## config.mk

```make
export PLATFORM = asap7
export DESIGN_NAME = aes_ctrl_seq
export DESIGN_NICKNAME = d
export VERILOG_FILES = /design/src/rtl/aes_ctrl_seq.sv
export SDC_FILE = /design/constraint.sdc
export NUM_CORES = 1
export LEC_CHECK = 0
export ABC_AREA = 1
export BUFFER_PORTS_ARGS = -buffer_cell BUFx2_ASAP7_75t_R
export CORE_UTILIZATION = 33
export CORNER = TC
export CTS_BUF_LIST = BUFx8_ASAP7_75t_R BUFx16f_ASAP7_75t_R
export CTS_CLUSTER_DIAMETER = 50
export DETAILED_ROUTE_END_ITERATION = 16
export PLACE_DENSITY_LB_ADDON = 0.15
export SLEW_MARGIN = 20
export SYNTH_ARGS = -nofsm -noshare
export SYNTH_HDL_FRONTEND = slang
export SYNTH_SLANG_ARGS = --single-unit
```

## constraint.sdc

```tcl
# times in ps, capacitances in fF
create_clock -name clk_i -period 350 [get_ports clk_i]
set_input_delay 70 -clock clk_i [delete_from_list [all_inputs] [get_ports clk_i]]
set_output_delay 70 -clock clk_i [all_outputs]
set_load 1 [all_outputs]
```

## src/rtl/aes_ctrl_seq.sv

```systemverilog
// Sequencing controller for the AES accelerator. It takes key and data jobs from the AHB
// slave and drives the key-expansion and cipher datapath. Multi-block streaming, a watchdog
// on the key/cipher done handshakes, and a software abort are supported.
module aes_ctrl_seq #(
  parameter int unsigned BLK_WORDS = 4,
  parameter int unsigned KEY_WORDS = 4,
  parameter int unsigned TIMEOUT   = 64,
  parameter int unsigned BCNT_W    = 16,
  localparam int unsigned MaxWords = (BLK_WORDS > KEY_WORDS) ? BLK_WORDS : KEY_WORDS,
  localparam int unsigned IdxW     = (MaxWords > 1) ? $clog2(MaxWords) : 1
) (
  input  logic              clk_i,
  input  logic              n_rst_i,
  input  logic              start_i,
  input  logic              data_type_i,
  input  logic              enc_dec_i,
  input  logic              more_blocks_i,
  input  logic              data_valid_i,
  input  logic              out_ready_i,
  input  logic              key_done_i,
  input  logic              aes_done_i,
  input  logic              abort_i,
  output logic              opt_mode_o,
  output logic              load_key_o,
  output logic              aes_start_o,
  output logic              rx_shift_o,
  output logic              tx_shift_o,
  output logic [IdxW-1:0]   word_idx_o,
  output logic              done_chg_key_o,
  output logic              key_valid_o,
  output logic              busy_o,
  output logic              error_o,
  output logic [BCNT_W-1:0] blk_count_o
);

  localparam int unsigned WdogW = $clog2(TIMEOUT + 1);

  typedef enum logic [2:0] {
    StIdle,
    StKeyRx,
    StKeyWait,
    StDataRx,
    StAesGo,
    StAesWait,
    StTx,
    StError
  } state_e;

  state_e            state_q, state_d;
  logic [IdxW-1:0]   idx_q, idx_d;
  logic [WdogW-1:0]  wdog_q, wdog_d;
  logic              opt_q, opt_d;
  logic              kv_q, kv_d;
  logic [BCNT_W-1:0] blk_q, blk_d;
  logic              wdog_exp;

  // State and job-context registers.
  always_ff @(posedge clk_i or negedge n_rst_i) begin
    if (!n_rst_i) begin
      state_q <= StIdle;
      idx_q   <= '0;
      wdog_q  <= '0;
      opt_q   <= 1'b0;
      kv_q    <= 1'b0;
      blk_q   <= '0;
    end else begin
      state_q <= state_d;
      idx_q   <= idx_d;
      wdog_q  <= wdog_d;
      opt_q   <= opt_d;
      kv_q    <= kv_d;
      blk_q   <= blk_d;
    end
  end

  // Next-state logic and datapath strobes.
  always_comb begin
    state_d        = state_q;
    idx_d          = idx_q;
    wdog_d         = wdog_q;
    opt_d          = opt_q;
    kv_d           = kv_q;
    blk_d          = blk_q;
    load_key_o     = 1'b0;
    aes_start_o    = 1'b0;
    rx_shift_o     = 1'b0;
    tx_shift_o     = 1'b0;
    done_chg_key_o = 1'b0;
    // True in the TIMEOUT-th cycle spent waiting; done in that same cycle still wins.
    wdog_exp       = (wdog_q == WdogW'(TIMEOUT - 1));

    unique case (state_q)
      StIdle: begin
        if (start_i && !abort_i) begin
          opt_d  = enc_dec_i;
          idx_d  = '0;
          wdog_d = '0;
          if (data_type_i) begin
            state_d = StKeyRx;
          end else if (kv_q) begin
            state_d = StDataRx;
            blk_d   = '0;
          end else begin
            state_d = StError;
          end
        end
      end
      StKeyRx: begin
        rx_shift_o = data_valid_i;
        if (data_valid_i) begin
          if (idx_q == IdxW'(KEY_WORDS - 1)) begin
            idx_d   = '0;
            wdog_d  = '0;
            state_d = StKeyWait;
          end else begin
            idx_d = idx_q + 1'b1;
          end
        end
      end
      StKeyWait: begin
        load_key_o = 1'b1;
        if (key_done_i) begin
          done_chg_key_o = 1'b1;
          kv_d           = 1'b1;
          state_d        = StIdle;
        end else if (wdog_exp) begin
          state_d = StError;
        end else begin
          wdog_d = wdog_q + 1'b1;
        end
      end
      StDataRx: begin
        rx_shift_o = data_valid_i;
        if (data_valid_i) begin
          if (idx_q == IdxW'(BLK_WORDS - 1)) begin
            idx_d   = '0;
            state_d = StAesGo;
          end else begin
            idx_d = idx_q + 1'b1;
          end
        end
      end
      StAesGo: begin
        aes_start_o = 1'b1;
        wdog_d      = '0;
        state_d     = StAesWait;
      end
      StAesWait: begin
        if (aes_done_i) begin
          idx_d   = '0;
          state_d = StTx;
        end else if (wdog_exp) begin
          state_d = StError;
        end else begin
          wdog_d = wdog_q + 1'b1;
        end
      end
      StTx: begin
        tx_shift_o = out_ready_i;
        if (out_ready_i) begin
          if (idx_q == IdxW'(BLK_WORDS - 1)) begin
            blk_d   = blk_q + 1'b1;
            idx_d   = '0;
            state_d = more_blocks_i ? StDataRx : StIdle;
          end else begin
            idx_d = idx_q + 1'b1;
          end
        end
      end
      StError: begin
        // Leaving ERROR only happens through the abort override below.
      end
      default: state_d = StIdle;
    endcase

    // Abort overrides every transition; key and block history survive it.
    if (abort_i && (state_q != StIdle)) begin
      state_d        = StIdle;
      idx_d          = '0;
      wdog_d         = '0;
      opt_d          = opt_q;
      kv_d           = kv_q;
      blk_d          = blk_q;
      done_chg_key_o = 1'b0;
    end
  end

  assign opt_mode_o  = opt_q;
  assign word_idx_o  = idx_q;
  assign key_valid_o = kv_q;
  assign blk_count_o = blk_q;
  assign busy_o      = (state_q != StIdle);
  assign error_o     = (state_q == StError);

endmodule

```

==> impl_results.md, run 1 <==
* Commonest non-fill, non-tap cell in the layout: INVx1
* R2R depth at 7
* Critical path fanouts, max at 11
* Sw frac at 46.3%
* Mean post-synth cell area at 0.125 µm²
* Category of the critical setup timing path: reg -> reg
* Chip Width at 12.3 µm
* Pwr Density at 13700 mW/mm²
* Antenna Cells at 0
* Via count at 2494
* Fin worst setup slack at 16.8 ps
* Cell Int Power at 0.000314 W
* Tot Pwr at 0.000585 W
* DRT Wirelength at 691 µm
* Startpoint Class: register
* Synthesis-to-finish area growth at 21.4%
* Largest net degree at the start of global routing at 31
* Most used cell, CP: OAI21x1
* IO Port Bufs at 37
* Io pins at 38
* Clk pwr share at 17.2%
* Global-route wire length before repair at 1160 µm
* Initial drt markers at 50
* Clock Sinks at 30
* Sequential fraction of the synthesis area at 32.3%
* FF-to-FF setup slack at 17 ps
* Clock Path Buffers at 2
* Tmin final at 333 ps
* Vias in the first global route at 2440
* Maxcap violations at 0
* Hold slack at 43.9 ps
* CTS Hold Bufs at 0
* Post-synthesis cell count at 282
* CP Cell Sequence: INVx1 -> OAI21x1 -> OAI21x1 -> AOI21x1 -> BUFx6f -> AND2x2 -> OA21x2
* FF+latch count, synth at 30
* Worst path max stage delay at 90 ps
* Rows at 37
* TritonCTS clock tree: done
* R2R Path Start: state_q[2]
* Total gr overflow at 0
* Util after Layout at 41.7%
* Initial Util at 34.4%
* Routed len/inst at 1.59 µm
* Hold crit path type: in -> async
* Sequential share of power at 28.2%
* Worst slack at placement at 21.2 ps
* CP bufs+invs at 2
* Full die area at 152 µm²
* Clock-pin transition on the worst setup and hold timing paths at 15 ps
* Max_slew headroom at 54.6%
* Tcrit/Tclk final at 95.2%
* Max Clk Rate at 3000 MHz
* Switching Power at 0.000271 W
* Setup repair bufs after CTS at 0
* Clock insertion delay at the later pin of the skew report at 47 ps
* # setup viols final at 0
* Outcome: complete, no violations
* CP Capture Type: register
* Routed Antenna Nets at 0
* Gate power share at 54.6%
* Slowest stage cell, crit path: DFFASRHQNx1
* CP top delay family: compound AO/OA/AOI/OAI gates
* Die height at 12.3 µm
* Nets@finish at 370
* CTS H-tree depth at 2
* Leakage Power at 31.0 nW
* DRC violations left at 0
* Clk root buf: BUFx8
* Placer congestion estimate at 0.534
* Detailed-router iteration count before antenna repair at 2
* Layout Skew at 2.21 ps
* Detailed Place HPWL at 556 µm
* Commonest cells after routing, fill and taps aside: 42 x INVx1, 40 x NAND2x1, 37 x BUFx2
* RR Endpoint: blk_count_o[1]
* Core Footprint at 102 µm²
* YS warnings at 1
* Synth unique cells at 26
* Tightest Pin Transition at 145 ps
* Setup TNS at 0 ps
* Final number of max-transition violations at 0
* Critical Path AT at 364 ps
* Fillers at 572
* Worst EP required at 380 ps
* Clock buffer count from CTS at 5
* Hold Vio Cnt, Final at 0
* Worst VDD drop at 0.00337 V
* Post-Syn Area at 35.2 µm²
* GRT Overall Usage at 5.91%
* Post-cts sizing count at 0
* Number of vias per cell at 5.75
* Share of layout cells above drive strength 1 at 26.9%
* RSZ-0062 raised after global routing: no
state kept, by name, indices dropped and copies added (netlist names):
name	count
opt_mode_o	1
blk_count_o	16
wdog_q	7
word_idx_o	2
key_valid_o	1
state_q	3
layout make-up:
class,instances,area [µm²],area share (%)
sequential,30,11.4,26.6
tap,74,2.16,5.04
tie,30,1.31,3.07
clock inverter,2,0.146,0.341
timing repair buffer,49,3.86,9.03
multi-input combinational,195,20.7,48.3
inverter,48,2.22,5.18
clock buffer,6,1.05,2.45
worst register-to-register path, delay by kind of cell (launching register included):
kind / cells / stage delay (ps)
AOI/OAI and AO/OA: 4 / 132
buffers and inverters: 2 / 67
DFF: 1 / 90
and+or+nand+nor: 1 / 27
worst max path at each step:
stage / from / endpoint / slack (ps) / cells after the start
floorplan: blk_count_o[0] / blk_count_o[11] / 61 / 8
global placement: state_q[2] / blk_count_o[1] / 25 / 7
detailed placement: state_q[2] / blk_count_o[1] / 21 / 7
CTS: state_q[2] / blk_count_o[1] / 19 / 7
global route: state_q[2] / blk_count_o[1] / 7 / 7
finish: state_q[2] / blk_count_o[1] / 17 / 7
power groups by stage:
| stage | Clock, W | Sequential [W] | Combinational, W |
|---|---|---|---|
| 2_1_floorplan | 0 | 0.000152 | 0.000269 |
| 3_3_place_gp | 0 | 0.000167 | 0.000322 |
| 3_5_place_dp | 0 | 0.000168 | 0.000321 |
| 4_1_cts | 0.000102 | 0.000166 | 0.000322 |
| 5_1_grt | 0.000106 | 0.000169 | 0.000339 |
| 6_report | 0.000101 | 0.000165 | 0.000319 |
routing by layer:
metal,track usage [%],vias up,wire [µm]
M1,-,1004,-
M2,13.8,1375,285
M3,11.6,98,334
M4,2.04,17,55
M5,1.39,0,16
M6,0,0,0
M7,0,-,0
stage by stage:
step                      instances  cell area (µm²)
after CTS                       434             42.8
after global routing            434             42.8
after global placement          426             41.6
after floorplan                 311             36.5
after detailed placement        426             41.6
final                           434             42.8
synth_stat cells (all sizes together):
library cell	number	area, µm²
OAI21	22	2.57
AND3	5	0.437
AO21	15	1.31
AND2	16	1.40
TIEHI	1	0.0437
BUF	8	0.933
OR3	6	0.525
NOR2	38	3.44
AOI211	2	0.350
OA21	5	0.510
NOR3	3	0.481
NAND3	15	2.54
DFFASRHQN	30	11.4
INV	48	2.22
NAND2	42	3.79
XOR2	7	1.12
OR2	1	0.0875
AOI21	18	2.10
kinds of logic (layout without fill, tap and decap cells):
group	after synthesis	in the layout	synth area share, %
AND/OR/NAND/NOR	126	126	36.1
AO/OA/AOI/OAI	62	62	19.4
buffers and inverters	56	105	8.94
flip-flops	30	30	32.3
XOR/XNOR	7	7	3.19
other	1	30	0.124
Power figures use the tool's default switching activity.
==> run 2: changes to the inputs <==
CORE_UTILIZATION = 58   (was 33)
==> impl_results.md, run 2 (synthesis gave the netlist of run 1 again) <==
* Outcome: complete, no violations
* Tmin final at 332 ps
* Placer congestion estimate at 0.554
* Clock-pin transition on the worst setup and hold timing paths at 14 ps
* IO Port Bufs at 37
* Clk pwr share at 19.2%
* Sequential share of power at 27.8%
* Leakage Power at 30.9 nW
* Startpoint Class: register
* Gate power share at 53.0%
* R2R Path Start: state_q[0]
* # setup viols final at 0
* Largest net degree at the start of global routing at 31
* Setup repair bufs after CTS at 0
* Initial drt markers at 25
* Max_slew headroom at 56.9%
* Global-route wire length before repair at 1080 µm
* CTS H-tree depth at 2
* Detailed-router iteration count before antenna repair at 2
* FF-to-FF setup slack at 18 ps
* Worst VDD drop at 0.00291 V
* Max Clk Rate at 3010 MHz
* Worst EP required at 378 ps
* Clock Sinks at 30
* R2R depth at 8
* Post-cts sizing count at 0
* Number of vias per cell at 6.01
* Category of the critical setup timing path: reg -> reg
* Io pins at 38
* Total gr overflow at 0
* CTS Hold Bufs at 0
* Clk root buf: BUFx8
* Synthesis-to-finish area growth at 20.0%
* Die height at 9.79 µm
* Hold Vio Cnt, Final at 0
* Critical path fanouts, max at 8
* Sw frac at 44.8%
* Hold crit path type: in -> async
* Routed len/inst at 1.54 µm
* Switching Power at 0.000267 W
* Setup TNS at 0 ps
* Layout Skew at 2.23 ps
* Core Footprint at 58.4 µm²
* M2 Use GR at 18.2%
* Chip Width at 9.79 µm
* Tcrit/Tclk final at 95.0%
* Pwr Density at 14100 mW/mm²
* Full die area at 95.9 µm²
* Clock Path Buffers at 2
* Antenna Cells at 0
* Fin worst setup slack at 17.5 ps
* Launch point of the worst path: state_q[0]
* Clock insertion delay at the later pin of the skew report at 47 ps
* Initial Util at 60.3%
* Share of layout cells above drive strength 1 at 26.5%
* Crit path to: wdog_q[5]
* TritonCTS clock tree: done
* M3 GRT Util at 18.3%
* RR Endpoint: wdog_q[5]
* Nets@finish at 368
* Critical Path AT at 361 ps
* Routed Antenna Nets at 0
* Global route hottest layer: M3
* Maxcap violations at 0
* Vias in the first global route at 2458
* RSZ-0062 raised after global routing: no
* Clock buffer count from CTS at 5
* Via count at 2487
* Cell Int Power at 0.000329 W
* Largest register FFs at 16
* Commonest non-fill, non-tap cell in the layout: INVx1
* Commonest cells after routing, fill and taps aside: 42 x INVx1, 40 x NAND2x1, 37 x BUFx2
* GRT Overall Usage at 8.61%
* Global-route M4 utilization at 2.72%
* Detailed Place HPWL at 514 µm
* DRT Wirelength at 636 µm
* Final number of max-transition violations at 0
* Worst slack at placement at 18.0 ps
* DRC violations left at 0
* Rows at 28
* Tightest Pin Transition at 138 ps
* CP Capture Type: register
## run 2: cell types whose count changed in the layout (fill, tap and decap cells not counted), sizes merged
cell | before | now
INV | 50 | 48
## run 2: power groups by stage
stage | sequential, W | clock [W] | combinational [W]
2_1_floorplan | 0.000152 | 0 | 0.000269
3_3_place_gp | 0.000167 | 0 | 0.000313
3_5_place_dp | 0.000168 | 0 | 0.000316
4_1_cts | 0.000166 | 0.000116 | 0.000317
5_1_grt | 0.000168 | 0.000118 | 0.000333
6_report | 0.000166 | 0.000115 | 0.000316
## run 2: critical path: stages, from the launching register on
cell	delay, ps
DFFASRHQNx1	92
INVx3	21
NAND2x1	24
NOR2x1	31
OA21x2	41
AOI21x1	41
BUFx6f	33
NAND3x1	12
NAND2x1	16
## run 2: area by class of cell
class | count | area (µm²)
repair buffers | 47 | 3.69
well taps | 56 | 1.63
fillers | 351 | 16.1
multi-input cells | 195 | 20.7
clock buffers | 8 | 1.40
inverters | 48 | 2.22
tie cells | 30 | 1.31
flip-flops and latches | 30 | 11.4
## run 2: per-layer routing
metal,share of wire [%],wire [µm]
M6,0,0
M2,36,232
M4,7.9,50
M7,0,0
M3,53,335
M5,2.8,18
## run 2: worst min-delay path by stage
stage                endpoint  slack, ps  depth (start not counted)
2_1_floorplan  blk_count_o[0]         49                          0
3_3_place_gp        wdog_q[6]         56                          1
3_5_place_dp        wdog_q[6]         56                          1
4_1_cts             wdog_q[2]         47                          1
5_1_grt             wdog_q[3]         47                          1
6_report            wdog_q[2]         43                          1
## run 2: through the flow
stage / hold WS [ps] / cell area, µm² / utilization, % / std cells / power, W
4_1_cts: 46.7 / 42.3 / 72.4 / 414 / 0.000599
3_3_place_gp: 56.0 / 40.9 / 70.0 / 406 / 0.000480
2_1_floorplan: 48.8 / 36.5 / - / 311 / 0.000421
6_report: 43.3 / 42.3 / 72.4 / 414 / 0.000596
3_5_place_dp: 56.4 / 40.9 / 70.0 / 406 / 0.000484
5_1_grt: 47.5 / 42.3 / 72.4 / 414 / 0.000619
==> run 3: changes to the inputs <==
==> constraint.sdc (replaced) <==
# times in ps, capacitances in fF
create_clock -name clk_i -period 350 [get_ports clk_i]
set_input_delay 17.5 -clock clk_i [delete_from_list [all_inputs] [get_ports clk_i]]
set_output_delay 17.5 -clock clk_i [all_outputs]
set_load 1 [all_outputs]
==> impl_results.md, run 3 (synthesis gave the netlist of run 1 again) <==
* Outcome: complete, no violations
* DRT Wirelength at 619 µm
* Clock Path Buffers at 2
* Fin worst setup slack at 20.3 ps
* Sequential share of power at 28.3%
* Global-route wire length before repair at 1030 µm
* Slowest stage cell, crit path: DFFASRHQNx1
* Total gr overflow at 0
* Worst EP required at 380 ps
* Pwr Density at 13600 mW/mm²
* Clock insertion delay at the later pin of the skew report at 47 ps
* Detailed Place HPWL at 494 µm
* CTS H-tree depth at 2
* Full die area at 95.9 µm²
* GRT Overall Usage at 8.24%
* Synthesis-to-finish area growth at 18.9%
* Io pins at 38
* Cell Int Power at 0.000307 W
* Via count at 2509
* Most used cell, CP: OAI21x1
* Largest register FFs at 16
* IO Port Bufs at 37
* Maxcap violations at 0
* Util after Layout at 71.7%
* Tightest Pin Transition at 139 ps
* Worst path max stage delay at 86 ps
* Tmin final at 330 ps
* Vias in the first global route at 2409
* Setup repair bufs after CTS at 0
* Initial Util at 60.3%
* Clk pwr share at 16.8%
* CP Capture Type: register
* Clock buffer count from CTS at 5
* Clock-pin transition on the worst setup and hold timing paths at 14 ps
* Gate power share at 54.9%
* Largest net degree at the start of global routing at 31
* Detailed-router iteration count before antenna repair at 2
* Critical Path AT at 360 ps
* Global route hottest layer: M2
* TritonCTS clock tree: done
* Die height at 9.79 µm
* Rows at 28
* Category of the critical setup timing path: reg -> reg
* CP Cell Sequence: INVx1 -> OAI21x1 -> OAI21x1 -> AOI21x1 -> BUFx6f -> AND2x2 -> OA21x2
* Routed Antenna Nets at 0
* Leakage Power at 30.3 nW
* Initial drt markers at 33
* Tcrit/Tclk final at 94.2%
* DRC violations left at 0
* Placed Cells at 404
* Hold Vio Cnt, Final at 0
* Switching Power at 0.000264 W
* Placer congestion estimate at 0.554
* Startpoint Class: register
* Layout Skew at 2.39 ps
* Sw frac at 46.2%
* M2 Use GR at 17.5%
* Commonest cells after routing, fill and taps aside: 43 x INVx1, 40 x NAND2x1, 38 x BUFx2
* M3 GRT Util at 17.3%
* Final number of max-transition violations at 0
* Worst VDD drop at 0.00353 V
* Commonest non-fill, non-tap cell in the layout: INVx1
* Worst slack at placement at 24.2 ps
* Max Clk Rate at 3030 MHz
* Final non-filler cell total at 413
* Hold crit path type: in -> reg
* RSZ-0062 raised after global routing: no
* Global-route M4 utilization at 2.81%
* Share of layout cells above drive strength 1 at 26.1%
* Fillers at 349
* Area of the multi-input gates at 20.7 µm²
* Chip Width at 9.79 µm
* Nets@finish at 367
* # setup viols final at 0
* Max_slew headroom at 56.5%
* Setup TNS at 0 ps
* Antenna Cells at 0
* Routed len/inst at 1.50 µm
* Critical path fanouts, max at 10
* Core Footprint at 58.4 µm²
* Number of vias per cell at 6.08
* Clock Sinks at 30
* Hold slack at 4.18 ps
* FF/Latch Area at 11.4 µm²
* Clk root buf: BUFx8
==> run 3: cell count changes in the layout (fill, tap and decap cells not counted) <==
cell	before	now
BUFx2	37	38
BUFx3	8	7
BUFx6f	2	1
INVx1	42	43
INVx2	4	5
BUFx8	8	6
==> run 3: layout make-up <==
type / instances / share of cell area, %
clock inverter: 2 / 0.244
inverter: 48 / 5.29
tap: 56 / 3.90
clock buffer: 6 / 2.51
timing repair buffer: 46 / 8.43
multi-input combinational: 195 / 49.3
sequential: 30 / 27.2
tie: 30 / 3.13
==> run 3: final timing paths <==
kind,from,to,slack (ps),cells past startpoint
setup reg to reg,state_q[2],blk_count_o[1],20,7
min in group asynchronous,n_rst_i,wdog_q[3],8,2
setup / recovery,state_q[2],blk_count_o[1],20,7
hold reg to reg,wdog_q[6],wdog_q[6],56,1
hold / removal,enc_dec_i,opt_mode_o,4,3
max in group asynchronous,n_rst_i,blk_count_o[7],311,2
==> run 3: power groups by stage <==
stage                     clock network, W  logic [W]  registers (W)
final                            0.0000963   0.000314       0.000162
after global routing              0.000101   0.000330       0.000164
after CTS                        0.0000968   0.000315       0.000161
after detailed placement                 0   0.000314       0.000163
after global placement                   0   0.000311       0.000163
after floorplan                          0   0.000269       0.000152
==> run 3: metrics by stage <==
step | power (W) | instance area, µm²
floorplan | 0.000421 | 36.5
global placement | 0.000474 | 40.6
detailed placement | 0.000477 | 40.6
CTS | 0.000573 | 41.9
global route | 0.000594 | 41.9
finish | 0.000571 | 41.9
==> run 3: per-layer routing <==
layer | vias up | wire length (µm)
M2 | 1370 | 231
M7 | - | 0
M1 | 998 | -
M4 | 25 | 48
M6 | 0 | 0
M5 | 0 | 16
M3 | 116 | 322
==> run 3: timing repair <==
item,in CTS,in global routing
hold endpoints to repair,30,0
gates resized for setup,0,0
hold buffers,1,0
==> run 3: critical path, delay by kind of cell (launching register included) <==
kind | cells | cell delay (ps)
buffers and inverters | 2 | 66
and+or+nand+nor | 1 | 26
AOI/OAI and AO/OA | 4 | 132
DFF | 1 | 86
